===== config.mk =====
export PLATFORM = ihp-sg13g2
export DESIGN_NAME = sync_fifo_burst_reader_flat
export DESIGN_NICKNAME = d
export VERILOG_FILES = /design/src/rtl/sync_fifo_pkg.sv /design/src/rtl/sync_fifo_burst_reader_if.sv /design/src/rtl/sync_fifo_burst_reader_skid_buf2.sv /design/src/rtl/sync_fifo_burst_reader.sv /design/src/flat_wrapper.sv
export SDC_FILE = /design/constraint.sdc
export NUM_CORES = 1
export LEC_CHECK = 0
export BUFFER_PORTS_ARGS = -buffer_cell sg13g2_buf_2
export CAP_MARGIN = 20
export CORE_MARGIN = 20
export CORE_UTILIZATION = 46
export DETAILED_ROUTE_END_ITERATION = 10
export GPL_ROUTABILITY_DRIVEN = 0
export PLACE_DENSITY = 0.78
export SLEW_MARGIN = 0
export SYNTH_ARGS = -nofsm -noshare
export SYNTH_HDL_FRONTEND = slang
export SYNTH_HIERARCHICAL = 1
export SYNTH_SLANG_ARGS = --single-unit
export TNS_END_PERCENT = 50

===== constraint.sdc =====
create_clock -name clk -period 2.2 [get_ports clk]
set_clock_uncertainty 0.05 [all_clocks]
set_input_delay 0.44 -clock clk [delete_from_list [all_inputs] [get_ports clk]]
set_output_delay 0.44 -clock clk [all_outputs]
set_load 0.05 [all_outputs]

===== src/rtl/sync_fifo_pkg.sv =====
// Shared definitions for the synchronous counting FIFO and its burst reader.
package sync_fifo_pkg;

  typedef enum logic [1:0] {
    IDLE  = 2'd0,
    BURST = 2'd1,
    DRAIN = 2'd2
  } burst_rd_state_t;

  // Occupancy counter width: must be able to represent a completely full FIFO.
  function automatic int cnt_w(input int depth);
    return $clog2(depth) + 1;
  endfunction

endpackage


===== src/rtl/sync_fifo_burst_reader_if.sv =====
// FIFO read port plus valid/ready output stream of the burst reader.
// master = reader side, slave = FIFO / downstream consumer side.
interface sync_fifo_burst_reader_if #(
  parameter int DATA_WIDTH = 8,
  parameter int CNT_W      = 5
);
  logic                  fifo_rd_en;
  logic [DATA_WIDTH-1:0] fifo_data;
  logic                  fifo_empty;
  logic [CNT_W-1:0]      fifo_cnt;
  logic [DATA_WIDTH-1:0] m_data;
  logic                  m_valid;
  logic                  m_ready;
  logic                  m_last;

  modport master (
    output fifo_rd_en, m_data, m_valid, m_last,
    input  fifo_data, fifo_empty, fifo_cnt, m_ready
  );

  modport slave (
    input  fifo_rd_en, m_data, m_valid, m_last,
    output fifo_data, fifo_empty, fifo_cnt, m_ready
  );
endinterface


===== src/rtl/sync_fifo_burst_reader_skid_buf2.sv =====
// Two-entry in-order skid buffer; entry 0 is always the head.
module skid_buf2 #(
  parameter int DATA_WIDTH = 8
) (
  input  logic                  i_clk,
  input  logic                  i_rst,
  input  logic                  i_push,
  input  logic [DATA_WIDTH-1:0] i_data,
  input  logic                  i_pop,
  output logic [DATA_WIDTH-1:0] o_data,
  output logic                  o_valid,
  output logic [1:0]            o_occ
);
  logic [1:0][DATA_WIDTH-1:0] r_mem;
  logic [1:0]                 r_occ;

  assign o_data  = r_mem[0];
  assign o_valid = (r_occ != 2'd0);
  assign o_occ   = r_occ;

  // Shift-on-pop storage; a simultaneous push lands behind whatever remains.
  always_ff @(posedge i_clk) begin
    if (i_rst) begin
      r_occ <= 2'd0;
      r_mem <= '0;
    end else begin
      case ({i_push, i_pop})
        2'b10: begin
          r_mem[r_occ[0]] <= i_data;
          r_occ           <= r_occ + 2'd1;
        end
        2'b01: begin
          r_mem[0] <= r_mem[1];
          r_occ    <= r_occ - 2'd1;
        end
        2'b11: begin
          if (r_occ == 2'd2) begin
            r_mem[0] <= r_mem[1];
            r_mem[1] <= i_data;
          end else begin
            r_mem[0] <= i_data;
          end
        end
        default: ;
      endcase
    end
  end
endmodule


===== src/rtl/sync_fifo_burst_reader.sv =====
// Burst read engine for the synchronous counting FIFO.
// Optional partial-burst flush on idle timeout: SYNC_FIFO_BURST_READER_TIMEOUT_EN.
module sync_fifo_burst_reader
  import sync_fifo_pkg::*;
#(
  parameter int DATA_WIDTH = 8,
  parameter int DATA_DEPTH = 16,
  parameter int BURST_LEN  = 4,
  parameter int TIMEOUT    = 32
) (
  input  logic                     clk,
  input  logic                     rst,
  sync_fifo_burst_reader_if.master bus,
  output logic                     busy
);
  localparam int CNT_W = cnt_w(DATA_DEPTH);
  localparam logic [CNT_W-1:0] BURST_CNT = CNT_W'(BURST_LEN);
  localparam logic [CNT_W-1:0] ONE       = CNT_W'(1);

  if (TIMEOUT < 1 || BURST_LEN < 1 || BURST_LEN > DATA_DEPTH) begin : g_bad_cfg
    $error("sync_fifo_burst_reader: illegal BURST_LEN/TIMEOUT");
  end

  burst_rd_state_t       r_state;
  logic [CNT_W-1:0]      r_reads_left;
  logic [CNT_W-1:0]      r_beats_left;
  logic                  r_inflight;
  logic                  r_busy;

  logic [1:0]            w_occ;
  logic                  w_skid_valid;
  logic [DATA_WIDTH-1:0] w_skid_data;
  logic                  w_pop;
  logic                  w_rd_en;
  logic                  w_full;
  logic                  w_trig;
  logic [CNT_W-1:0]      w_trig_len;

  // A read is only launched when the skid is guaranteed a slot for its data.
  assign w_rd_en = (r_state == BURST) && !bus.fifo_empty && (r_reads_left != '0) &&
                   ((w_occ + 2'(r_inflight)) < 2'd2);
  assign w_pop   = w_skid_valid && bus.m_ready;
  assign w_full  = (bus.fifo_cnt >= BURST_CNT);

`ifdef SYNC_FIFO_BURST_READER_TIMEOUT_EN
  localparam int TW = $clog2(TIMEOUT + 1);
  logic [TW-1:0] r_timer;
  logic          w_timeout;

  assign w_timeout  = (r_state == IDLE) && !bus.fifo_empty && (r_timer == TW'(TIMEOUT));
  assign w_trig     = (r_state == IDLE) && (w_full || w_timeout);
  assign w_trig_len = w_full ? BURST_CNT : bus.fifo_cnt;

  // Age of the oldest unserved data while idling; restarts whenever the FIFO empties.
  always_ff @(posedge clk) begin
    if (rst)                          r_timer <= '0;
    else if (bus.fifo_empty || w_trig) r_timer <= '0;
    else if (r_state == IDLE)          r_timer <= r_timer + TW'(1);
  end
`else
  assign w_trig     = (r_state == IDLE) && w_full;
  assign w_trig_len = BURST_CNT;
`endif

  // Burst sequencing: latch length, count reads and beats, retire on the last beat.
  always_ff @(posedge clk) begin
    if (rst) begin
      r_state      <= IDLE;
      r_reads_left <= '0;
      r_beats_left <= '0;
      r_inflight   <= 1'b0;
      r_busy       <= 1'b0;
    end else begin
      r_inflight <= w_rd_en;
      if (w_rd_en) r_reads_left <= r_reads_left - ONE;
      if (w_pop)   r_beats_left <= r_beats_left - ONE;
      case (r_state)
        IDLE: if (w_trig) begin
          r_state      <= BURST;
          r_busy       <= 1'b1;
          r_reads_left <= w_trig_len;
          r_beats_left <= w_trig_len;
        end
        BURST: begin
          if (w_pop && r_beats_left == ONE) begin
            r_state <= IDLE;
            r_busy  <= 1'b0;
          end else if (w_rd_en && r_reads_left == ONE) begin
            r_state <= DRAIN;
          end
        end
        DRAIN: if (w_pop && r_beats_left == ONE) begin
          r_state <= IDLE;
          r_busy  <= 1'b0;
        end
        default: begin
          r_state <= IDLE;
          r_busy  <= 1'b0;
        end
      endcase
    end
  end

  skid_buf2 #(.DATA_WIDTH(DATA_WIDTH)) u_skid (
    .i_clk   (clk),
    .i_rst   (rst),
    .i_push  (r_inflight),
    .i_data  (bus.fifo_data),
    .i_pop   (w_pop),
    .o_data  (w_skid_data),
    .o_valid (w_skid_valid),
    .o_occ   (w_occ)
  );

  assign bus.fifo_rd_en = w_rd_en;
  assign bus.m_data     = w_skid_data;
  assign bus.m_valid    = w_skid_valid;
  assign bus.m_last     = w_skid_valid && (r_beats_left == ONE);
  assign busy           = r_busy;
endmodule

===== src/flat_wrapper.sv =====
// flat-port wrapper written by rule: the top's interface ports become plain ports
module sync_fifo_burst_reader_flat import sync_fifo_pkg::*;
#(
  parameter int DATA_WIDTH = 8,
  parameter int DATA_DEPTH = 16,
  parameter int BURST_LEN  = 4,
  parameter int TIMEOUT    = 32
)
  (clk, rst, busy, bus_fifo_rd_en, bus_m_data, bus_m_valid, bus_m_last, bus_fifo_data, bus_fifo_empty, bus_fifo_cnt, bus_m_ready);
  sync_fifo_burst_reader_if #(.DATA_WIDTH(DATA_WIDTH)) bus_i ();
  input  logic clk;
  input  logic rst;
  output logic busy;
  output wire logic [$bits(bus_i.fifo_rd_en)-1:0] bus_fifo_rd_en;
  output wire logic [$bits(bus_i.m_data)-1:0] bus_m_data;
  output wire logic [$bits(bus_i.m_valid)-1:0] bus_m_valid;
  output wire logic [$bits(bus_i.m_last)-1:0] bus_m_last;
  input wire logic [$bits(bus_i.fifo_data)-1:0] bus_fifo_data;
  input wire logic [$bits(bus_i.fifo_empty)-1:0] bus_fifo_empty;
  input wire logic [$bits(bus_i.fifo_cnt)-1:0] bus_fifo_cnt;
  input wire logic [$bits(bus_i.m_ready)-1:0] bus_m_ready;
  assign bus_fifo_rd_en = bus_i.fifo_rd_en;
  assign bus_m_data = bus_i.m_data;
  assign bus_m_valid = bus_i.m_valid;
  assign bus_m_last = bus_i.m_last;
  assign bus_i.fifo_data = bus_fifo_data;
  assign bus_i.fifo_empty = bus_fifo_empty;
  assign bus_i.fifo_cnt = bus_fifo_cnt;
  assign bus_i.m_ready = bus_m_ready;
  sync_fifo_burst_reader #(.DATA_WIDTH(DATA_WIDTH), .DATA_DEPTH(DATA_DEPTH), .BURST_LEN(BURST_LEN), .TIMEOUT(TIMEOUT)) u_core (.clk(clk), .rst(rst), .bus(bus_i), .busy(busy));
endmodule

==> out/metrics.csv, run 1 <==
stage,metric,value,unit
power,combinational power share,0.286,
sta,Fin. Hold Viols,0,
run_status,outcome,finished clean,
synthesis,cell area after synthesis,3440,um^2
synthesis,"flops & latches, synth",32,
floorplanning,die area,16000,um^2
sta,Final setup viols,0,
synthesis,"count leader, synth",dfrbpq_1,
hold_path,hold-critical path depth,2,
placement,number of port buffers,26,
detailed_routing,Vias,1509,
clocking,CTS clock-pin slew for the worst setup and hold paths,0.04,ns
clocking,CTS resizes,0,
detailed_routing,Initial DRT Pass Iterations,4,
critical_path,CP max-delay cell,xor2_1,
synthesis,Synth area leader,dfrbpq_1,
power,Cell Int Power,0.00122,W
clocking,H-tree depth,3,
synthesis,synthesized area per cell,15.8,um^2
final_layout,area grow syn2layout,15.0,%
synthesis,Post-Synthesis Cells,218,
clocking,CTS Sinks,32,
floorplanning,# Taps,0,
synthesis,"top cells by count, synth","dfrbpq_1 (32), nor2_1 (27), a21oi_1 (23)",
critical_path,FF-to-FF setup slack,0.62,ns
floorplanning,Ports,29,
sta,max-fanout violation count,0,
floorplanning,Core Area,7150,um^2
placement,Final HPWL DP,4210,um
power,Net Sw Frac,0.273,
global_routing,vias in the first global route,1560,
detailed_routing,Routed WL,5450,um
clocking,CTS tree,built,
sta,fmax,580,MHz
critical_path,Worst Setup Start Kind,register,
placement,Placement Setup Slack,0.513,ns
floorplanning,FP Rows,22,
detailed_routing,WL per Instance,19.5,um
synthesis,ranking of synthesized cells by area,"dfrbpq_1 (46%), mux2_1 (9.0%), a21oi_1 (6.1%)",
global_routing,global-route wire length before repair,8720,um
detailed_routing,drc violations,0,
global_routing,largest net degree at the start of global routing,9,
power,share of total power in the clock network,0.169,
sta,PnR worst setup slack,0.475,ns
clocking,# Post-CTS Setup Buffers,0,
sta,period utilization,0.784,
critical_path,CP Max Fanout,8,
critical_path,CP arrival,1.24,ns
global_routing,initial antenna violation count,0,
sta,Max-slew headroom,0.867,
power,Sw Pwr,0.000459,W
global_routing,grt total ovfl,0,
critical_path,worst stage delay on the critical path,0.20,ns
final_layout,layout cell share with drive strength beyond 1,0.147,
critical_path,Worst setup EP type,output pin,
critical_path,Reg2Reg Depth,7,
synthesis,ys flop type,dfrbpq_1,
synthesis,post-synth top area share,0.456,
synthesis,sequential-to-total area share from yosys stat,0.456,
sta,RSZ-0062 raised after global routing,no,
sta,actual slew at the worst max-slew pin,0.335,ns
critical_path,crit path kind,register to output pin,
clocking,latest clock arrival within the worst-skew pair,0.22,ns
global_routing,Total GRT Usage,0.0503,
synthesis,Synth Warn #,5,
power,maximum VDD drop,0.00159,V
power,P_leak,211,nW
synthesis,"Distinct cells, synth",29,
critical_path,worst-path cell chain,"buf_1, nand2_1, xor2_1, nand2_1, a21oi_1, buf_2",
clocking,clk root buf,buf_4,
floorplanning,die width,126,um
clocking,hold_buf cts,0,
power,Sequential Power Share,0.545,
sta,setup tns final,0,ns
detailed_routing,Final ANT Viol Nets,0,
floorplanning,die height,126,um
detailed_routing,vias per inst,5.41,
final_layout,final layout net count,298,
final_layout,Antenna Cells,0,
clocking,CTS max path bufs,2,
critical_path,most frequent CP cell,nand2_1,
critical_path,critical path required time,1.71,ns
sta,min cycle time layout,1.73,ns
flow_run,Max Cap Violations,0,
sta,fin. max-slew vios,0,
floorplanning,Starting Density,0.481,
detailed_routing,drt initial violations,39,
clocking,cts bufs inserted,9,
power,pwr/cell area,425,nW/um^2
hold_path,Hold Crit Class,register to register,
## sequential cells by signal (all words and copies together) (netlist names)
signal                flops
u_core/u_skid/r_mem       8
u_core/r_reads_left       5
u_core/u_skid/o_data      8
u_core/r_state            2
u_core/r_inflight         1
u_core/busy               1
u_core/u_skid/o_occ       2
u_core/r_beats_left       5
## layout make-up
cell class | count | area [um^2]
Multi-Input combinational cell | 152 | 1610
Inverter | 13 | 70.8
Timing Repair Buffer | 41 | 347
Clock buffer | 9 | 131
Fill cell | 417 | 3190
Sequential cell | 32 | 1570
Tie cell | 32 | 232
## cell families after synthesis
kind of cell,Yosys count,synth area share
AND/OR/NAND/NOR,98,0.262
flip-flops,32,0.456
buffers and inverters,32,0.0728
AO/OA/AOI/OAI,28,0.0781
multiplexers,17,0.0897
XOR/XNOR,9,0.0380
other,2,0.00422
## cells in the final DEF, fill, tap and decap left out
cell type / instances
mux2_1: 17
xor2_1: 4
buf_2: 27
nor2_1: 27
nor3_1: 11
nor4_2: 2
or2_1: 3
dfrbpq_1: 32
buf_4: 9
a21o_1: 1
a21oi_1: 23
a221oi_1: 2
nand3_1: 3
and3_1: 1
or3_2: 1
nor2b_1: 12
nand4_1: 2
nand2_1: 9
buf_1: 14
nand2b_1: 12
o21ai_1: 2
nand2b_2: 2
xnor2_1: 5
and2_1: 2
tiehi: 32
inv_1: 13
nand3b_1: 4
nor4_1: 7
## power by group through the flow
stage / registers [W] / logic [W] / clock network [W]
2_1_floorplan: 0.000923 / 0.000389 / 0
5_1_grt: 0.000923 / 0.000523 / 0.000313
6_report: 0.000917 / 0.000480 / 0.000284
4_1_cts: 0.000917 / 0.000484 / 0.000294
3_3_place_gp: 0.000923 / 0.000479 / 0
3_5_place_dp: 0.000926 / 0.000481 / 0
## worst paths after layout
path | start | endpoint
max reg2reg | u_core/u_skid/o_occ[1] | u_core/u_skid/r_mem[8]
max | u_core/u_skid/o_occ[0] | bus_fifo_rd_en
min reg2reg | u_core/r_reads_left[4] | u_core/r_reads_left[4]
min | u_core/r_reads_left[4] | u_core/r_reads_left[4]
## metrics by stage
stage	std cells	power (W)	hold WS, ns	cell area [um^2]	util
global placement	270	0.00140	0.227	3820	0.535
detailed placement	270	0.00141	0.228	3820	0.535
finish	279	0.00168	0.236	3960	0.554
global route	279	0.00176	0.257	3960	0.554
CTS	279	0.00169	0.239	3960	0.554
floorplan	248	0.00131	0.213	3660	-
## critical path: cells and delay by family (launching register included)
kind	cells	cell delay (ns)
compound gates	1	0.11
xor+xnor	1	0.20
buf+inv	2	0.32
flops	1	0.18
simple gates	2	0.20
## metal layers
| metal | wire [um] | track usage |
|---|---|---|
| Metal2 | 3030 | 0.137 |
| Metal3 | 2250 | 0.0725 |
| Metal4 | 168 | 0 |
| Metal5 | 0 | 0 |
No activity file was read; power rests on OpenSTA's default activity.
==> run 2, diff against run 1 <==
--- a/config.mk
+++ b/config.mk
@@ -5,13 +5,14 @@
 export SDC_FILE = /design/constraint.sdc
 export NUM_CORES = 1
 export LEC_CHECK = 0
+export ABC_AREA = 1
 export BUFFER_PORTS_ARGS = -buffer_cell sg13g2_buf_2
 export CAP_MARGIN = 20
 export CORE_MARGIN = 20
 export CORE_UTILIZATION = 46
 export DETAILED_ROUTE_END_ITERATION = 10
 export GPL_ROUTABILITY_DRIVEN = 0
-export PLACE_DENSITY = 0.78
+export PLACE_DENSITY = 0.79
 export SLEW_MARGIN = 0
 export SYNTH_ARGS = -nofsm -noshare
 export SYNTH_HDL_FRONTEND = slang
==> constraint.sdc (replaced) <==
create_clock -name clk -period 1.78 [get_ports clk]
set_clock_uncertainty 0.05 [all_clocks]
set_input_delay 0.356 -clock clk [delete_from_list [all_inputs] [get_ports clk]]
set_output_delay 0.356 -clock clk [all_outputs]
set_load 0.05 [all_outputs]
==> out/metrics.csv, run 2 <==
stage,metric,value,unit
global_routing,grt total ovfl,0,
placement,placed cell count,282,
final_layout,fillcell total,376,
floorplanning,FP Rows,21,
detailed_routing,drc violations,0,
global_routing,largest net degree at the start of global routing,9,
critical_path,CP max-delay cell,dfrbpq_1,
placement,number of port buffers,26,
power,pwr/cell area,620,nW/um^2
synthesis,compound-gate portion of the synthesized area,0.131,
critical_path,CP arrival,1.55,ns
floorplanning,Core Area,6630,um^2
synthesis,Synth area leader,dfrbpq_1,
synthesis,xor-xnor portion of the synthesized cell area,0.00450,
placement,Final HPWL DP,4070,um
synthesis,Synth Warn #,5,
synthesis,post-synth top area share,0.486,
sta,setup tns final,0,ns
clocking,CTS Sinks,32,
clocking,CTS max path bufs,2,
clocking,CTS clock-pin slew for the worst setup and hold paths,0.04,ns
sta,max-fanout violation count,0,
final_layout,layout cell share with drive strength beyond 1,0.162,
clocking,CTS tree,built,
critical_path,Reg2Reg Depth,11,
critical_path,FF-to-FF setup slack,0.28,ns
detailed_routing,WL per Instance,17.9,um
sta,min cycle time layout,1.50,ns
synthesis,"count leader, synth",nand2_1,
synthesis,cell area after synthesis,3230,um^2
synthesis,sequential-to-total area share from yosys stat,0.486,
final_layout,"commonest non-fill, non-tap cell in the layout",nand2_1,
synthesis,"top cells by count, synth","nand2_1 (46), a21oi_1 (34), dfrbpq_1 (32)",
clocking,H-tree depth,3,
synthesis,main combinational cell family by area after synthesis,simple AND/OR/NAND/NOR gates,
final_layout,area grow syn2layout,16.2,%
synthesis,ranking of synthesized cells by area,"dfrbpq_1 (49%), nand2_1 (10%), a21oi_1 (9.6%)",
sta,period utilization,0.843,
detailed_routing,Initial DRT Pass Iterations,4,
synthesis,mux cell area share after synthesis,0,
critical_path,worst-path cell chain,"inv_2, nand2b_1, nand2_2, inv_1, inv_1, nor2_2, inv_2, nand3_1, buf_1, nand2b_1, a21oi_1",
critical_path,critical path required time,1.83,ns
synthesis,synthesized area per cell,14.0,um^2
hold_path,Hold Crit Class,register to register,
sta,actual slew at the worst max-slew pin,0.246,ns
hold_path,Hold Crit Start,u_core/r_reads_left[4],
critical_path,reg2reg start,u_core/u_skid/o_occ[0],
critical_path,Worst setup EP type,register,
clocking,clk root buf,buf_4,
final_layout,most frequent cells in the layout,"nand2_1 (46), a21oi_1 (34), dfrbpq_1 (32), tiehi (32), buf_2 (26)",
detailed_routing,Final ANT Viol Nets,0,
synthesis,ys flop type,dfrbpq_1,
clocking,hold_buf cts,0,
synthesis,"Distinct cells, synth",25,
run_status,outcome,finished clean,
sta,Max-slew headroom,0.902,
floorplanning,die width,124,um
final_layout,Antenna Cells,0,
detailed_routing,Vias,1518,
synthesis,"flops & latches, synth",32,
critical_path,crit path kind,register to register,
power,P_leak,195,nW
floorplanning,Ports,29,
critical_path,worst stage delay on the critical path,0.23,ns
synthesis,Post-Synthesis Cells,230,
floorplanning,die area,15300,um^2
detailed_routing,Routed WL,5220,um
sta,fin. max-slew vios,0,
critical_path,CP Max Fanout,7,
global_routing,initial antenna violation count,0,
floorplanning,die height,124,um
floorplanning,Starting Density,0.487,
global_routing,global-route wire length before repair,8650,um
sta,fmax,666,MHz
sta,Final setup viols,0,
detailed_routing,drt initial violations,40,
clocking,cts bufs inserted,9,
critical_path,Worst Setup Start Kind,register,
global_routing,vias in the first global route,1530,
synthesis,simple-gate portion of the synthesized area,0.292,
final_layout,final layout net count,310,
flow_run,Max Cap Violations,0,
power,maximum VDD drop,0.00757,V
critical_path,Reg2Reg Capture Point,u_core/u_skid/o_data[0],
floorplanning,# Taps,0,
hold_path,Worst Hold End,u_core/r_reads_left[4],
clocking,latest clock arrival within the worst-skew pair,0.23,ns
sta,RSZ-0062 raised after global routing,no,
hold_path,hold-critical path depth,2,
detailed_routing,vias per inst,5.22,
global_routing,Total GRT Usage,0.0509,
clocking,CTS resizes,0,
final_layout,fin cells,291,
sta,Fin. Hold Viols,0,
power,PnR Total Power,0.00233,W
clocking,# Post-CTS Setup Buffers,0,
-- run 2: cell types whose count changed after synthesis, sizes merged, moves of 5 or more --
cell	before	now
nand2	9	48
mux2	17	0
a21oi	23	35
nand3	3	15
inv	13	24
nor4	9	0
o21ai	2	11
nor2	27	20
nor3	11	4
buf	19	13
nand2b	14	9
-- run 2: critical path, delay by kind of cell (launching register included) --
kind | cells | cell delay (ns)
simple gates | 5 | 0.56
buf+inv | 5 | 0.44
flops | 1 | 0.23
compound gates | 1 | 0.08
-- run 2: worst max path at each step --
| stage | from | depth (start not counted) | end |
|---|---|---|---|
| 6_report | u_core/u_skid/o_occ[0] | 11 | u_core/u_skid/o_data[0] |
| 4_1_cts | u_core/u_skid/o_occ[0] | 11 | u_core/u_skid/o_data[0] |
| 2_1_floorplan | u_core/u_skid/o_occ[0] | 11 | u_core/u_skid/o_data[2] |
| 3_3_place_gp | bus_m_ready | 10 | u_core/u_skid/o_data[0] |
| 3_5_place_dp | u_core/u_skid/o_occ[0] | 11 | u_core/u_skid/o_data[0] |
| 5_1_grt | u_core/u_skid/o_occ[0] | 12 | u_core/u_skid/r_mem[13] |
-- run 2: cell type report --
class / count / area, um^2 / share of cell area
Timing Repair Buffer: 35 / 301 / 0.0803
Tie cell: 32 / 232 / 0.0619
Multi-Input combinational cell: 159 / 1380 / 0.368
Sequential cell: 32 / 1570 / 0.418
Inverter: 24 / 142 / 0.0377
Clock buffer: 9 / 131 / 0.0348
-- run 2: metal layers --
metal	global-route usage	wire length (um)	part of all wire
Metal5	0	0	0
Metal4	0	103	0.020
Metal3	0.0793	2210	0.42
Metal2	0.131	2910	0.56
-- run 2: cell families after synthesis --
group | after synthesis
buf+inv | 37
flops | 32
other cells | 2
compound gates | 46
simple gates | 112
xor+xnor | 1
-- run 2: per-stage QoR --
| step | setup slack, ns | util | hold WS, ns | instance area (um^2) |
|---|---|---|---|---|
| after CTS | 0.252 | 0.566 | 0.230 | 3750 |
| after global routing | 0.0939 | 0.566 | 0.247 | 3750 |
| after detailed placement | 0.278 | 0.546 | 0.220 | 3620 |
| after global placement | 0.318 | 0.546 | 0.217 | 3620 |
| after floorplan | 0.364 | - | 0.205 | 3450 |
| final | 0.279 | 0.566 | 0.229 | 3750 |
-- run 2: report_power, final --
part	switching (W)	internal, W
registers	0.0000671	0.00116
clock network	0.000166	0.000184
logic	0.000498	0.000249
==> run 3, diff against run 2 <==
--- a/config.mk
+++ b/config.mk
@@ -5,14 +5,14 @@
 export SDC_FILE = /design/constraint.sdc
 export NUM_CORES = 1
 export LEC_CHECK = 0
-export ABC_AREA = 1
+export ABC_AREA = 0
 export BUFFER_PORTS_ARGS = -buffer_cell sg13g2_buf_2
 export CAP_MARGIN = 20
 export CORE_MARGIN = 20
 export CORE_UTILIZATION = 46
 export DETAILED_ROUTE_END_ITERATION = 10
 export GPL_ROUTABILITY_DRIVEN = 0
-export PLACE_DENSITY = 0.79
+export PLACE_DENSITY = 0.81
 export SLEW_MARGIN = 0
 export SYNTH_ARGS = -nofsm -noshare
 export SYNTH_HDL_FRONTEND = slang
==> constraint.sdc (replaced) <==
create_clock -name clk -period 1.3 [get_ports clk]
set_clock_uncertainty 0.05 [all_clocks]
set_input_delay 0.26 -clock clk [delete_from_list [all_inputs] [get_ports clk]]
set_output_delay 0.26 -clock clk [all_outputs]
set_load 0.05 [all_outputs]
==> out/metrics.csv, run 3 (synthesis gave the netlist of run 1 again) <==
stage,metric,value,unit
floorplanning,Ports,29,
sta,fmax,802,MHz
detailed_routing,Routed WL,6040,um
power,Net Sw Frac,0.275,
global_routing,largest net degree at the start of global routing,9,
floorplanning,die area,16000,um^2
detailed_routing,Vias,1610,
final_layout,fin cells,301,
detailed_routing,Initial DRT Pass Iterations,4,
placement,number of port buffers,26,
sta,max-fanout violation count,0,
floorplanning,Starting Density,0.481,
sta,actual slew at the worst max-slew pin,0.243,ns
final_layout,Final Util,0.590,
power,P_leak,204,nW
critical_path,CP Max Fanout,3,
final_layout,"commonest non-fill, non-tap cell in the layout",tiehi,
floorplanning,# Taps,0,
global_routing,global-route wire length before repair,9390,um
clocking,clk root buf,buf_4,
detailed_routing,drc violations,0,
global_routing,initial antenna violation count,0,
detailed_routing,WL per Instance,20.1,um
floorplanning,Core Area,7150,um^2
sta,Final setup viols,0,
sta,min cycle time layout,1.25,ns
power,Sequential Power Share,0.518,
power,maximum VDD drop,0.00362,V
sta,RSZ-0062 raised after global routing,yes,
placement,placed cell count,277,
sta,setup tns final,0,ns
power,share of total power in the clock network,0.187,
clocking,cts bufs inserted,9,
power,Sw Pwr,0.000825,W
sta,hold_ws,0.168,ns
placement,Final HPWL DP,4460,um
hold_path,Hold Crit Class,input port to register,
final_layout,layout cell share with drive strength beyond 1,0.189,
critical_path,Worst Setup Start Kind,register,
power,Cell Int Power,0.00217,W
floorplanning,FP Rows,22,
run_status,outcome,finished clean,
critical_path,FF-to-FF setup slack,0.07,ns
power,pwr/cell area,711,nW/um^2
global_routing,vias in the first global route,1626,
global_routing,Total GRT Usage,0.0532,
final_layout,area grow syn2layout,22.6,%
sta,fin. max-slew vios,0,
clocking,CTS tree,built,
clocking,CTS clock-pin slew for the worst setup and hold paths,0.04,ns
final_layout,most frequent cells in the layout,"tiehi (32), buf_1 (30), dfrbpq_1 (29), buf_2 (27), nor2_1 (26)",
sta,Fin. Hold Viols,0,
detailed_routing,vias per inst,5.35,
sta,Max-slew headroom,0.903,
floorplanning,die width,126,um
critical_path,Worst setup EP type,output pin,
critical_path,crit path kind,register to output pin,
clocking,CTS Sinks,32,
flow_run,Max Cap Violations,0,
detailed_routing,Final ANT Viol Nets,0,
critical_path,critical path required time,0.99,ns
detailed_routing,drt initial violations,50,
critical_path,CP arrival,0.94,ns
final_layout,fillcell total,385,
clocking,CTS max path bufs,2,
global_routing,grt total ovfl,0,
power,combinational power share,0.295,
final_layout,Antenna Cells,0,
clocking,H-tree depth,3,
sta,period utilization,0.959,
clocking,latest clock arrival within the worst-skew pair,0.22,ns
final_layout,final layout net count,313,
floorplanning,die height,126,um
==> run 3: worst paths after layout <==
path                                        startpoint                     end  cells after the start
worst min register to register  u_core/r_reads_left[4]  u_core/r_reads_left[4]                      2
worst min-delay path                               rst       u_core/r_state[0]                      2
worst max register to register  u_core/u_skid/o_occ[1]  u_core/u_skid/r_mem[9]                      6
worst max-delay path            u_core/r_reads_left[2]          bus_fifo_rd_en                      3
==> run 3: through the flow <==
step           power, W  cell area [um^2]  setup WS [ns]
6_report        0.00300              4220         0.0529
5_1_grt         0.00314              4220        -0.0266
4_1_cts         0.00300              4120        0.00432
3_5_place_dp    0.00242              3920       -0.00947
3_3_place_gp    0.00240              3920         0.0252
2_1_floorplan   0.00225              3690         0.0213
==> run 3: cell type report <==
class | count | area (um^2) | area share
Multi-Input combinational cell | 152 | 1630 | 0.387
Sequential cell | 32 | 1570 | 0.373
Timing Repair Buffer | 56 | 526 | 0.125
Tie cell | 32 | 232 | 0.0551
Clock buffer | 16 | 181 | 0.0430
Inverter | 13 | 70.8 | 0.0168
==> run 3: per-layer routing <==
| layer | global-route usage | wire [um] | vias to the layer above |
|---|---|---|---|
| Metal5 | 0 | 0 | - |
| Metal3 | 0.0716 | 2330 | 43 |
| Metal1 | - | - | 877 |
| Metal2 | 0.152 | 3520 | 690 |
| Metal4 | 0 | 185 | 0 |
==> run 3: power groups by stage <==
stage | logic [W] | registers [W] | clock network (W)
5_1_grt | 0.000953 | 0.00157 | 0.000624
3_3_place_gp | 0.000837 | 0.00157 | 0
3_5_place_dp | 0.000851 | 0.00157 | 0
4_1_cts | 0.000865 | 0.00156 | 0.000575
6_report | 0.000884 | 0.00155 | 0.000561
2_1_floorplan | 0.000684 | 0.00157 | 0
==> run 3: critical path, stage by stage, from the launching register on <==
cell      delay, ns
dfrbpq_1       0.21
nor4_2         0.24
a21oi_2        0.15
buf_8          0.12
==> run 3: timing repair <==
action / in CTS / in global routing
gates resized for setup: 5 / 8
hold buffers: 0 / 0
pin swaps: 0 / 2
setup buffers: 0 / 9
setup endpoints to repair: 7 / 9
